### src/rtl/diff_amp_pkg.sv
// Shared definitions for the differential-amplifier offset-trim controller.
// Holds the calibration FSM state type and small constant helpers that
// derive the mid-scale code, the all-ones code and the channel index
// width from the block parameters.
package diff_amp_pkg;

    // Calibration sequencer states
    typedef enum logic [2:0] {
        ST_IDLE,
        ST_SETUP,
        ST_SETTLE,
        ST_SAMPLE,
        ST_NEXT_CH,
        ST_FIN
    } calState_e;

    // Channel index width; a single channel still needs a 1-bit index
    function automatic int chWidth(input int nch);
        return (nch > 1) ? $clog2(nch) : 1;
    endfunction

    // Mid-scale trim code (MSB only), the SAR starting point
    function automatic logic [7:0] midCode(input int trimW);
        return 8'(1) << (trimW - 1);
    endfunction

    // Full-scale trim code, used for saturation detection
    function automatic logic [7:0] allOnesCode(input int trimW);
        return 8'((1 << trimW) - 1);
    endfunction

endpackage

### src/rtl/diff_amp_sync2.sv
// Two-flop synchroniser for the asynchronous comparator output.
// Ports:
//   clk   - system clock
//   rst_n - asynchronous active-low reset, clears both stages to 0
//   d_i   - asynchronous input
//   q_o   - synchronised output, two clk cycles behind d_i
module diff_amp_sync2 (
    input  logic clk,
    input  logic rst_n,
    input  logic d_i,
    output logic q_o
);

    logic meta_q;
    logic sync_q;

    // Two back-to-back flops give the first stage a full cycle to resolve
    always_ff @(posedge clk or negedge rst_n) begin
        if (!rst_n) begin
            meta_q <= 1'b0;
            sync_q <= 1'b0;
        end else begin
            meta_q <= d_i;
            sync_q <= meta_q;
        end
    end

    assign q_o = sync_q;

endmodule

### src/rtl/diff_amp_trim_ctrl.sv
// Offset-trim controller for a bank of differential amplifiers.
// Runs a per-channel successive-approximation search on the trim DAC code
// while the amp inputs are shorted, reading a comparator on the amp output.
// Trim codes are held afterwards and may be loaded manually when idle.
// Ports:
//   clk, rst_n        - clock, asynchronous active-low reset
//   ena               - block enable; low aborts a calibration, blocks start
//   start             - level-sampled calibration request (idle, auto mode)
//   abort             - cancel calibration in progress
//   man_mode          - enables manual code loads, disables auto start
//   man_we/ch/code    - manual write strobe, target channel, code
//   comp_in           - asynchronous comparator, 1 = amp output above ref
//   ch_sel            - channel routed to the comparator
//   cal_short         - short the inputs of channel ch_sel
//   trim              - packed codes, channel k at [k*TRIM_W +: TRIM_W]
//   sat               - channel finished at code 0 or full scale
//   busy              - calibration in progress
//   done              - sticky, last calibration completed without abort
module diff_amp_trim_ctrl
    import diff_amp_pkg::*;
#(
    parameter  int NCH        = 4,
    parameter  int TRIM_W     = 5,
    parameter  int SETTLE_CYC = 16,
    localparam int CH_W       = chWidth(NCH)
) (
    input  logic                    clk,
    input  logic                    rst_n,
    input  logic                    ena,
    input  logic                    start,
    input  logic                    abort,
    input  logic                    man_mode,
    input  logic                    man_we,
    input  logic [CH_W-1:0]         man_ch,
    input  logic [TRIM_W-1:0]       man_code,
    input  logic                    comp_in,
    output logic [CH_W-1:0]         ch_sel,
    output logic                    cal_short,
    output logic [NCH*TRIM_W-1:0]   trim,
    output logic [NCH-1:0]          sat,
    output logic                    busy,
    output logic                    done
);

    localparam int BIT_W = (TRIM_W > 2) ? $clog2(TRIM_W) : 1;
    localparam int CNT_W = (SETTLE_CYC > 2) ? $clog2(SETTLE_CYC) : 1;
    localparam logic [TRIM_W-1:0] MID      = TRIM_W'(midCode(TRIM_W));
    localparam logic [TRIM_W-1:0] ALL_ONES = TRIM_W'(allOnesCode(TRIM_W));
    localparam logic [BIT_W-1:0]  TOP_BIT  = BIT_W'(TRIM_W - 1);
    localparam logic [CNT_W-1:0]  CNT_LAST = CNT_W'(SETTLE_CYC - 1);
    localparam logic [CH_W-1:0]   LAST_CH  = CH_W'(NCH - 1);

    calState_e                     state_q, state_d;
    logic [CH_W-1:0]               ch_q, ch_d;
    logic [CH_W-1:0]               chSel_q, chSel_d;
    logic [BIT_W-1:0]              bitIdx_q, bitIdx_d;
    logic [CNT_W-1:0]              cnt_q, cnt_d;
    logic [TRIM_W-1:0]             shadow_q, shadow_d;
    logic [NCH-1:0][TRIM_W-1:0]    trim_q, trim_d;
    logic [NCH-1:0]                sat_q, sat_d;
    logic                          calShort_q, calShort_d;
    logic                          busy_q, busy_d;
    logic                          done_q, done_d;

    logic compS;
    logic abortReq;
    logic manChValid;

    diff_amp_sync2 u_compSync (
        .clk   (clk),
        .rst_n (rst_n),
        .d_i   (comp_in),
        .q_o   (compS)
    );

    assign abortReq   = abort | ~ena;
    assign manChValid = (int'(man_ch) < NCH);

    // State and datapath registers; every trim code resets to mid-scale
    always_ff @(posedge clk or negedge rst_n) begin
        if (!rst_n) begin
            state_q    <= ST_IDLE;
            ch_q       <= '0;
            chSel_q    <= '0;
            bitIdx_q   <= '0;
            cnt_q      <= '0;
            shadow_q   <= '0;
            trim_q     <= {NCH{MID}};
            sat_q      <= '0;
            calShort_q <= 1'b0;
            busy_q     <= 1'b0;
            done_q     <= 1'b0;
        end else begin
            state_q    <= state_d;
            ch_q       <= ch_d;
            chSel_q    <= chSel_d;
            bitIdx_q   <= bitIdx_d;
            cnt_q      <= cnt_d;
            shadow_q   <= shadow_d;
            trim_q     <= trim_d;
            sat_q      <= sat_d;
            calShort_q <= calShort_d;
            busy_q     <= busy_d;
            done_q     <= done_d;
        end
    end

    // Next-state logic: the case statement runs the SAR sequence, and the
    // abort block afterwards overrides anything it decided this cycle
    always_comb begin
        state_d    = state_q;
        ch_d       = ch_q;
        chSel_d    = chSel_q;
        bitIdx_d   = bitIdx_q;
        cnt_d      = cnt_q;
        shadow_d   = shadow_q;
        trim_d     = trim_q;
        sat_d      = sat_q;
        calShort_d = calShort_q;
        busy_d     = busy_q;
        done_d     = done_q;

        case (state_q)
            ST_IDLE: begin
                if (start && ena && !man_mode) begin
                    state_d = ST_SETUP;
                    ch_d    = '0;
                    busy_d  = 1'b1;
                    done_d  = 1'b0;
                    sat_d   = '0;
                end else if (man_we && man_mode && manChValid) begin
                    trim_d[man_ch] = man_code;
                    sat_d[man_ch]  = 1'b0;
                end
            end
            ST_SETUP: begin
                chSel_d        = ch_q;
                calShort_d     = 1'b1;
                bitIdx_d       = TOP_BIT;
                cnt_d          = '0;
                shadow_d       = trim_q[ch_q];
                trim_d[ch_q]   = MID;
                state_d        = ST_SETTLE;
            end
            ST_SETTLE: begin
                if (cnt_q == CNT_LAST) begin
                    state_d = ST_SAMPLE;
                end else begin
                    cnt_d = cnt_q + 1'b1;
                end
            end
            ST_SAMPLE: begin
                // Comparator high means the code overshoots: drop the trial bit
                if (compS) begin
                    trim_d[ch_q][bitIdx_q] = 1'b0;
                end
                if (bitIdx_q != '0) begin
                    trim_d[ch_q][bitIdx_q - 1'b1] = 1'b1;
                    bitIdx_d = bitIdx_q - 1'b1;
                    cnt_d    = '0;
                    state_d  = ST_SETTLE;
                end else begin
                    state_d = ST_NEXT_CH;
                end
            end
            ST_NEXT_CH: begin
                sat_d[ch_q] = (trim_q[ch_q] == '0) || (trim_q[ch_q] == ALL_ONES);
                if (ch_q == LAST_CH) begin
                    state_d = ST_FIN;
                end else begin
                    ch_d    = ch_q + 1'b1;
                    state_d = ST_SETUP;
                end
            end
            ST_FIN: begin
                calShort_d = 1'b0;
                busy_d     = 1'b0;
                done_d     = 1'b1;
                state_d    = ST_IDLE;
            end
            default: begin
                state_d = ST_IDLE;
            end
        endcase

        // In SETUP the shadow is not yet captured and the code is untouched,
        // so only later states need the code restored
        if (state_q != ST_IDLE && abortReq) begin
            state_d    = ST_IDLE;
            busy_d     = 1'b0;
            calShort_d = 1'b0;
            done_d     = 1'b0;
            sat_d      = sat_q;
            trim_d     = trim_q;
            if (state_q != ST_SETUP) begin
                trim_d[ch_q] = shadow_q;
            end
        end
    end

    assign ch_sel    = chSel_q;
    assign cal_short = calShort_q;
    assign trim      = trim_q;
    assign sat       = sat_q;
    assign busy      = busy_q;
    assign done      = done_q;

endmodule

### config.mk
export PLATFORM = ihp-sg13g2
export DESIGN_NAME = diff_amp_trim_ctrl
export DESIGN_NICKNAME = d
export VERILOG_FILES = /design/src/rtl/diff_amp_pkg.sv /design/src/rtl/diff_amp_sync2.sv /design/src/rtl/diff_amp_trim_ctrl.sv
export SDC_FILE = /design/constraint.sdc
export NUM_CORES = 1
export LEC_CHECK = 0
export BUFFER_PORTS_ARGS = -buffer_cell sg13g2_buf_2
export CORE_AREA = 25 25 155 158
export CTS_CLUSTER_SIZE = 5
export DETAILED_ROUTE_END_ITERATION = 12
export DIE_AREA = 0 0 180 183
export SKIP_LAST_GASP = 1
export SLEW_MARGIN = 25
export SYNTH_ARGS = -nofsm -noshare
export SYNTH_HDL_FRONTEND = slang
export SYNTH_SLANG_ARGS = --single-unit
### constraint.sdc
create_clock -name clk -period 2.22 [get_ports clk]
set_clock_uncertainty 0.15 [all_clocks]
set_input_delay 0.111 -clock clk [delete_from_list [all_inputs] [get_ports clk]]
set_output_delay 0.111 -clock clk [all_outputs]
set_load 0.05 [all_outputs]
==> flow_metrics.tcl, run 1 <==
set metrics [dict create \
    drive_gt1_frac 0.145 \
    die_area_sq_mm 0.0329 \
    syn_inst 385 \
    wl_metal2_mm 6.64 \
    path_clk_slew_ns 0.05 \
    drt_wl_total_mm 14.2 \
    yosys.area.top_type "dfrbpq_1" \
    path_class "flop to flop" \
    status "completed" \
    grtUsagemetal3 0.0968 \
    pre_cts_ws_ns 0.488 \
    cp.arrival_ns 1.77 \
    start_util 0.350 \
    synthDistinctLibCells 35 \
    fin_tns_setup_ns 0 \
    p_switching_w 0.000626 \
    fin_crit_sh 0.810 \
    avgViaCountPerCell 7.06 \
    ant_nets 0 \
    cap_violations 0 \
    grt.metal4_usage 0.00163 \
    stdcell_area_sq_mm 0.00637 \
    rsz0062_at_grt "false" \
    clockRootBuffer "buf_4" \
    antenna_found_initial 0 \
    grt_use_total 0.0578 \
    synth_ff_type "dfrbpq_1" \
    power_density_mw_per_mm2 360 \
    finalSetupViolCount 0 \
    syn_avg_cell_area_sq_um 15.1 \
    row_count 34 \
    endpoint_kind "flop" \
    die_w_um 180 \
    wl_metal4_um 864 \
    p_leak_nw 658 \
    fmax_ghz 0.556 \
    power_switching_share 0.273 \
    ys_ff_latch 48 \
    cts_setup_buffers 0 \
    slew_violations 0 \
    internal_power_w 0.00166 \
    whs_ns 0.0283 \
    cpPeakStageDelay_ns 0.25 \
    path_max_fanout 8 \
    busiest_layer "Metal2" \
    drv_fanout 0 \
    overflow 0 \
    io_buffer_count 43 \
    peakVddDrop_mv 2.99 \
    h-tree-depth 3 \
    start_kind "flop" \
    yosys.area.top_type_share 0.405 \
    tap_cells 0 \
    io_pins 44 \
    min_period_ns 1.80 \
    clkLatencyLatePin_ns 0.24 \
    hp-class "primary input to flop" \
    drtPass1Iterations 4 \
    yosysWarnings 1 \
    cts_tree "done" \
    fillCellCount 1096 \
    core_sq_mm 0.0166 \
    metal2_usage 0.138 \
    cpMostUsedCell "buf_1" \
    cts_buffers 9 \
    clockBufferDepth 2 \
    r2r_cells 9 \
    synth_nets 400 \
    power.clock.fraction 0.147 \
    crit_chain "buf_1 > nor3_2 > nor2_2 > buf_1 > buf_1 > buf_1 > a221oi_1 > a221oi_1 > a21o_1" \
    netlist_area_sq_mm 0.00581 \
    crit_slowest_cell "dfrbpq_1" \
    synth-seq-area-share 0.405 \
    cts_sinks 48 \
    diodes 0 \
    detail_route.wl_per_cell_um 31.2 \
    syn_to_final_growth_pct 9.52 \
    hold_viol_final 0 \
    grt_pass1_wl_mm 21.7 \
    p_comb_frac 0.229 \
    cp.required_ns 2.19 \
    final_cell_mix "o21ai_1 (62), dfrbpq_1 (48), buf_2 (45), buf_1 (39), nand2_1 (38)" \
    slew_headroom 0.868 \
    grt_pass1_vias 3201 \
    hold_depth 3 \
    gp_congestion 0.488 \
    place_area_sq_mm 0.00619 \
    metal3_length_mm 6.66 \
    grt_max_degree 9 \
    drt_iter0_markers 199 \
    worst_slack_ns 0.422 \
    vias 3213 \
    tightestPinTransition_ns 0.332 \
    nets 472 \
    final_common_cell "o21ai_1" \
    drt_drc_violations_left 0 \
    dpl.hpwl_mm 11.4 \
    synth.area.top_cells "dfrbpq_1 (40%), o21ai_1 (9.7%), a221oi_1 (5.5%)" \
    seqPwrFrac 0.624 \
    die_h_um 183 \
]
## power groups by stage
stage	Sequential [W]	Combinational (W)	Clock, W
global route	0.00145	0.000567	0.000379
detailed placement	0.00145	0.000522	0
finish	0.00143	0.000525	0.000336
floorplan	0.00152	0.000258	0
CTS	0.00143	0.000528	0.000352
global placement	0.00144	0.000520	0
## routing by layer
layer	share of wire	up-vias
Metal1	-	1590
Metal2	0.47	1470
Metal3	0.47	148
Metal4	0.061	5
Metal5	0.0021	-
## critical path, delay by kind of cell, from the launching register on
kind	cells	cell delay (ns)
buf+inv	4	0.71
compound gates	3	0.33
simple gates	2	0.25
flops	1	0.25
## worst paths after layout
check                                       start              to  slack (ns)
min in group asynchronous                   rst_n       cal_short        0.31
worst min-delay path                        abort      state_q[1]        0.03
worst max register to register         state_q[2]        trim[10]        0.42
worst min register to register  u_compSync.meta_q  u_compSync.q_o        0.05
worst max-delay path                   state_q[2]        trim[10]        0.42
max in group asynchronous                   rst_n            done        1.06
## cell usage after synthesis, types with 6 or more instances
cell type and number:
nor2_1 26, buf_2 6, and2_1 7, a22oi_1 18, nand2b_1 13, a221oi_1 22, buf_1 10, a21oi_1 27
inv_1 12, nand3_1 16, or2_1 7, o21ai_1 62, a21o_1 11, mux2_1 6, nor2b_1 11, dfrbpq_1 48
nand2_1 38
## area by class of cell
cell class | instances | area [sq um] | share of cell area
timing repair buffer | 87 | 740 | 0.116
clock buffer | 9 | 131 | 0.0205
sequential | 48 | 2350 | 0.369
multi-input combinational | 299 | 3080 | 0.484
inverter | 12 | 65.3 | 0.0103
## through the flow
step / util / std cells / power [W]
after floorplan: - / 385 / 0.00178
after global placement: 0.373 / 443 / 0.00196
after detailed placement: 0.373 / 443 / 0.00197
after CTS: 0.384 / 455 / 0.00231
after global routing: 0.384 / 455 / 0.00239
final: 0.384 / 455 / 0.00229
## registers in the layout, summed over array words and instances, names as in the netlist
name / flops
trim: 20
ch_q: 2
state_q: 3
u_compSync.q_o: 1
shadow_q: 5
cnt_q: 4
busy: 1
done: 1
ch_sel: 2
bitIdx_q: 3
u_compSync.meta_q: 1
cal_short: 1
sat: 4
## kinds of logic after synthesis
family          synth area share
compound gates             0.254
simple gates               0.222
mux                       0.0515
flops                      0.405
xor+xnor                 0.00250
buf+inv                   0.0659
## what timing repair did
| action | in CTS | in global routing |
|---|---|---|
| hold buffers | 3 | 0 |
| gates resized for setup | 0 | 0 |
| hold endpoints to repair | 6 | 0 |
| endpoints found under the setup margin | 0 | 0 |
Power figures use the tool's default switching activity.
==> run 2: changes to the inputs <==
==> constraint.sdc (replaced) <==
create_clock -name clk -period 1.7 [get_ports clk]
set_clock_uncertainty 0.15 [all_clocks]
set_input_delay 0.085 -clock clk [delete_from_list [all_inputs] [get_ports clk]]
set_output_delay 0.085 -clock clk [all_outputs]
set_load 0.05 [all_outputs]
==> run 2 against run 1 <==
Die area unchanged. Clock power up 34%. Core utilization up 1.4 points. Sequential power up 30%. Cell count up 4.8%. Total power up 32%. Setup slack worse by 0.32 ns. Routed wire length up 4.7%. Global-route usage up 0.26 points. Combinational power up 35%. Critical path depth down 1. Final area up 3.5%. Largest cell class unchanged. Highest routed layer unchanged.
==> flow_metrics.tcl, run 2 (synthesized netlist as in run 1, its figures left out) <==
set metrics [dict create \
    status "completed" \
    fin_crit_sh 0.939 \
    path_max_fanout 7 \
    avgViaCountPerCell 7.16 \
    power_density_mw_per_mm2 458 \
    syn_to_final_growth_pct 13.4 \
    worstHoldStart "start" \
    dpl.hpwl_mm 11.7 \
    overflow 0 \
    crit_chain "or3_1 > nand2_2 > buf_1 > nand3_1 > nand3b_1 > buf_1 > o21ai_1 > o21ai_1" \
    cp.arrival_ns 1.56 \
    fin_tns_setup_ns 0 \
    final_util 0.397 \
    rsz0062_at_grt "false" \
    largest_register_ff_count 20 \
    diodes 0 \
    grt_pass1_vias 3305 \
    hp-class "primary input to flop" \
    clockRootBuffer "buf_4" \
    cpPeakStageDelay_ns 0.26 \
    cts_buffers 9 \
    grt_max_degree 9 \
    die_w_um 180 \
    cp.required_ns 1.66 \
    p_leak_nw 648 \
    fmax_ghz 0.627 \
    grt_use_total 0.0604 \
    cts_tree "done" \
    tightestPinTransition_ns 0.307 \
    drv_fanout 0 \
    clockBufferDepth 2 \
    path_clk_slew_ns 0.05 \
    reg2reg_to "trim[11]" \
    h-tree-depth 3 \
    endpoint_kind "flop" \
    drtPass1Iterations 4 \
    peakVddDrop_mv 5.76 \
    crit_slowest_cell "dfrbpq_1" \
    pre_cts_ws_ns 0.0975 \
    vias 3416 \
    whs_ns 0.0404 \
    nets 494 \
    rr_startpoint "state_q[0]" \
    wl_metal4_um 952 \
    gp_congestion 0.501 \
    drive_gt1_frac 0.161 \
    wl_metal2_mm 6.91 \
    finalSetupViolCount 0 \
    die_area_sq_mm 0.0329 \
    drt_wl_total_mm 14.9 \
    core_sq_mm 0.0166 \
    slew_headroom 0.878 \
    die_h_um 183 \
    min_period_ns 1.60 \
    io_buffer_count 43 \
    crit_path_start "state_q[0]" \
    hold_depth 4 \
    slew_violations 0 \
    start_kind "flop" \
    antenna_found_initial 0 \
    final_common_cell "o21ai_1" \
    clkLatencyLatePin_ns 0.24 \
    metal3_length_mm 6.99 \
    start_util 0.350 \
    fillCellCount 1078 \
    grt_pass1_wl_mm 22.7 \
    rrSetupSlack_ns 0.10 \
    tap_cells 0 \
    drt_drc_violations_left 0 \
    drt_iter0_markers 334 \
    final_cell_mix "o21ai_1 (62), buf_2 (53), buf_1 (49), dfrbpq_1 (47), nand2_1 (38)" \
    detail_route.wl_per_cell_um 31.1 \
    ant_nets 0 \
    row_count 34 \
    cp-endpoint "trim[11]" \
    cap_violations 0 \
    hold_viol_final 0 \
    cts_sinks 48 \
    path_class "flop to flop" \
    r2r_cells 8 \
    io_pins 44 \
    worst_slack_ns 0.104 \
]
==> run 2: changes by cell type in the layout (fill, tap and decap cells not counted), sizes merged <==
cell,delta
dlygate4sd3,+3
buf,+19
==> run 2: where the power goes <==
group	internal, W	switching [W]
combinational	0.000247	0.000460
sequential	0.00174	0.000118
clock	0.000195	0.000255
==> run 2: cell type report <==
class / instances / area (sq um) / area share
Multi-Input combinational cell: 299 / 3080 / 0.468
Sequential cell: 48 / 2350 / 0.357
Timing Repair Buffer: 109 / 958 / 0.145
Clock buffer: 9 / 131 / 0.0198
Inverter: 12 / 65.3 / 0.00991
==> run 2: how the worst min path moves through the flow <==
stage | slack [ns] | to
detailed placement | 0.03 | u_compSync.meta_q
global route | 0.05 | trim[3]
global placement | 0.03 | u_compSync.meta_q
finish | 0.04 | ch_q[1]
CTS | 0.03 | ch_q[1]
floorplan | -0.03 | u_compSync.meta_q
==> run 2: per-layer routing <==
| metal | global-route usage | vias up | share of wire |
|---|---|---|---|
| Metal4 | 0.00176 | 2 | 0.064 |
| Metal2 | 0.148 | 1616 | 0.46 |
| Metal5 | 0 | - | 0.00027 |
| Metal1 | - | 1629 | - |
| Metal3 | 0.0977 | 169 | 0.47 |
==> run 2: timing repair <==
action,in CTS,in global routing
hold buffers,6,0
gates resized for setup,0,2
setup buffers,0,0
setup endpoints to repair,0,5
endpoints found under the hold margin,8,0
==> run 2: worst max-delay path, delay by kind of cell (launching register included) <==
kind                   cells  cell delay, ns
AO/OA/AOI/OAI              2            0.18
flip-flops                 1            0.26
buffers and inverters      2            0.34
AND/OR/NAND/NOR            4            0.53
==> run 2: metrics by stage <==
step                      total power, W  cell area (sq um)  cells
after floorplan                  0.00232               5810    385
after global placement           0.00257               6360    462
after detailed placement         0.00258               6360    462
after CTS                        0.00303               6580    477
after global routing             0.00314               6590    477
final                            0.00302               6590    477
==> run 3: changes to the inputs <==
--- a/config.mk
+++ b/config.mk
@@ -6,10 +6,13 @@
 export NUM_CORES = 1
 export LEC_CHECK = 0
 export BUFFER_PORTS_ARGS = -buffer_cell sg13g2_buf_2
+export CELL_PAD_IN_SITES_DETAIL_PLACEMENT = 2
+export CELL_PAD_IN_SITES_GLOBAL_PLACEMENT = 2
 export CORE_AREA = 25 25 155 158
 export CTS_CLUSTER_SIZE = 5
 export DETAILED_ROUTE_END_ITERATION = 12
 export DIE_AREA = 0 0 180 183
+export PLACE_DENSITY_LB_ADDON = 0.1
 export SKIP_LAST_GASP = 1
 export SLEW_MARGIN = 25
 export SYNTH_ARGS = -nofsm -noshare
==> run 3 against run 2 <==
Global-route usage increased by 1.2 points. Sequential power barely moved. Clock power up 3%. Largest power group unchanged.
==> flow_metrics.tcl, run 3 (synthesized netlist as in run 1, its figures left out) <==
set metrics [dict create \
    hp-class "primary input to flop" \
    clockBufferDepth 2 \
    slew_violations 0 \
    cp.arrival_ns 1.54 \
    rrSetupSlack_ns 0.12 \
    cp_num_buf_inv 1 \
    die_h_um 183 \
    routed.top_layer "Metal4" \
    crit_chain "buf_2 > mux4_1 > nor4_2 > a21oi_1 > o21ai_1" \
    io_pins 44 \
    slew_headroom 0.846 \
    metal3_length_mm 8.05 \
    start_util 0.350 \
    status "completed" \
    overflow 0 \
    row_count 34 \
    tap_cells 0 \
    p_leak_nw 636 \
    power_density_mw_per_mm2 461 \
    wl_metal2_mm 9.03 \
    path_class "flop to flop" \
    grt_max_degree 9 \
    nets 496 \
    grt_use_total 0.0721 \
    cap_violations 0 \
    wl_metal4_um 277 \
    totalPowerFinal_w 0.00305 \
    fillCellCount 1162 \
    diodes 0 \
    core_sq_mm 0.0166 \
    drive_gt1_frac 0.171 \
    die_area_sq_mm 0.0329 \
    drtPass1Iterations 4 \
    die_w_um 180 \
    detail_route.wl_per_cell_um 36.2 \
    hold_viol_final 0 \
    drt_iter0_markers 162 \
    final_util 0.398 \
    grt_pass1_wl_mm 27.0 \
    cts_buffers 9 \
    path_clk_slew_ns 0.05 \
    gp_congestion 0.509 \
    drv_fanout 0 \
    cts_setup_buffers 0 \
    largest_register_ff_count 20 \
    peakVddDrop_mv 2.66 \
    io_buffer_count 43 \
    syn_to_final_growth_pct 13.7 \
    tightestPinTransition_ns 0.386 \
    clkLatencyLatePin_ns 0.24 \
    crit_slowest_cell "dfrbpq_1" \
    cts_sinks 48 \
    start_kind "flop" \
    cts_tree "done" \
    final_common_cell "o21ai_1" \
    h-tree-depth 3 \
    avgViaCountPerCell 6.95 \
    antenna_found_initial 0 \
    fin_tns_setup_ns 0 \
    crit_family "compound AO/OA/AOI/OAI gates" \
    drt_wl_total_mm 17.4 \
    fin_crit_sh 0.932 \
    ant_nets 0 \
    rsz0062_at_grt "false" \
    vias 3329 \
    drt_drc_violations_left 0 \
    cpPeakStageDelay_ns 0.32 \
    finalSetupViolCount 0 \
    cp.required_ns 1.65 \
    path_max_fanout 8 \
    clockRootBuffer "buf_4" \
    fmax_ghz 0.631 \
    min_period_ns 1.58 \
    grt_pass1_vias 3606 \
    dpl.hpwl_mm 14.1 \
    endpoint_kind "flop" \
    final_cell_mix "o21ai_1 (62), buf_2 (56), dfrbpq_1 (48), buf_1 (48), nand2_1 (38)" \
]
[run 3: changes by cell type in the layout (fill, tap and decap cells not counted), sizes merged]
cell / previous run / this run
buf: 112 / 117
dlygate4sd3: 6 / 3
[run 3: tightest hold or removal path, delay by kind of cell]
| family | cells | cell delay, ns |
|---|---|---|
| AO/OA/AOI/OAI | 1 | 0.07 |
| buffers and inverters | 1 | 0.08 |
| AND/OR/NAND/NOR | 2 | 0.12 |
[run 3: worst paths after layout]
path	from	cells past startpoint	to
max in group asynchronous	rst_n	4	trim[19]
setup reg to reg	ch_q[1]	5	sat[2]
hold reg to reg	u_compSync.meta_q	0	u_compSync.q_o
min in group asynchronous	rst_n	2	trim[18]
setup / recovery	ch_q[1]	5	sat[2]
hold / removal	man_code[1]	4	trim[16]
[run 3: area by class of cell]
type	instances	area, sq um	share of cell area
multi-input combinational	299	3080	0.466
sequential	48	2350	0.356
timing repair buffer	111	982	0.148
clock buffer	9	131	0.0198
inverter	12	65.3	0.00988
[run 3: power breakdown]
| group | switching (W) | total [W] | internal (W) |
|---|---|---|---|
| Clock | 0.000267 | 0.000463 | 0.000195 |
| Combinational | 0.000478 | 0.000726 | 0.000249 |
| Sequential | 0.000117 | 0.00186 | 0.00174 |
| Total | 0.000862 | 0.00305 | 0.00219 |
[run 3: through the flow]
stage / std cells / instance area, sq um / hold slack [ns] / setup slack (ns)
detailed placement: 467 / 6420 / 0.0287 / 0.0734
global placement: 467 / 6420 / 0.0268 / 0.166
global route: 479 / 6610 / 0.0185 / 0.0225
floorplan: 385 / 5810 / -0.0328 / 0.460
CTS: 479 / 6600 / 0.00765 / 0.0835
finish: 479 / 6610 / 0.0192 / 0.116
[run 3: timing repair]
| action | CTS | global route |
|---|---|---|
| hold buffers | 3 | 0 |
| endpoints found under the setup margin | 0 | 16 |
| hold endpoints to repair | 6 | 0 |
| gates resized for setup | 0 | 4 |
[run 3: metal layers]
| metal | global-route usage | vias to the layer above |
|---|---|---|
| Metal1 | - | 1644 |
| Metal2 | 0.177 | 1626 |
| Metal3 | 0.118 | 59 |
| Metal4 | 0 | 0 |
| Metal5 | 0 | - |
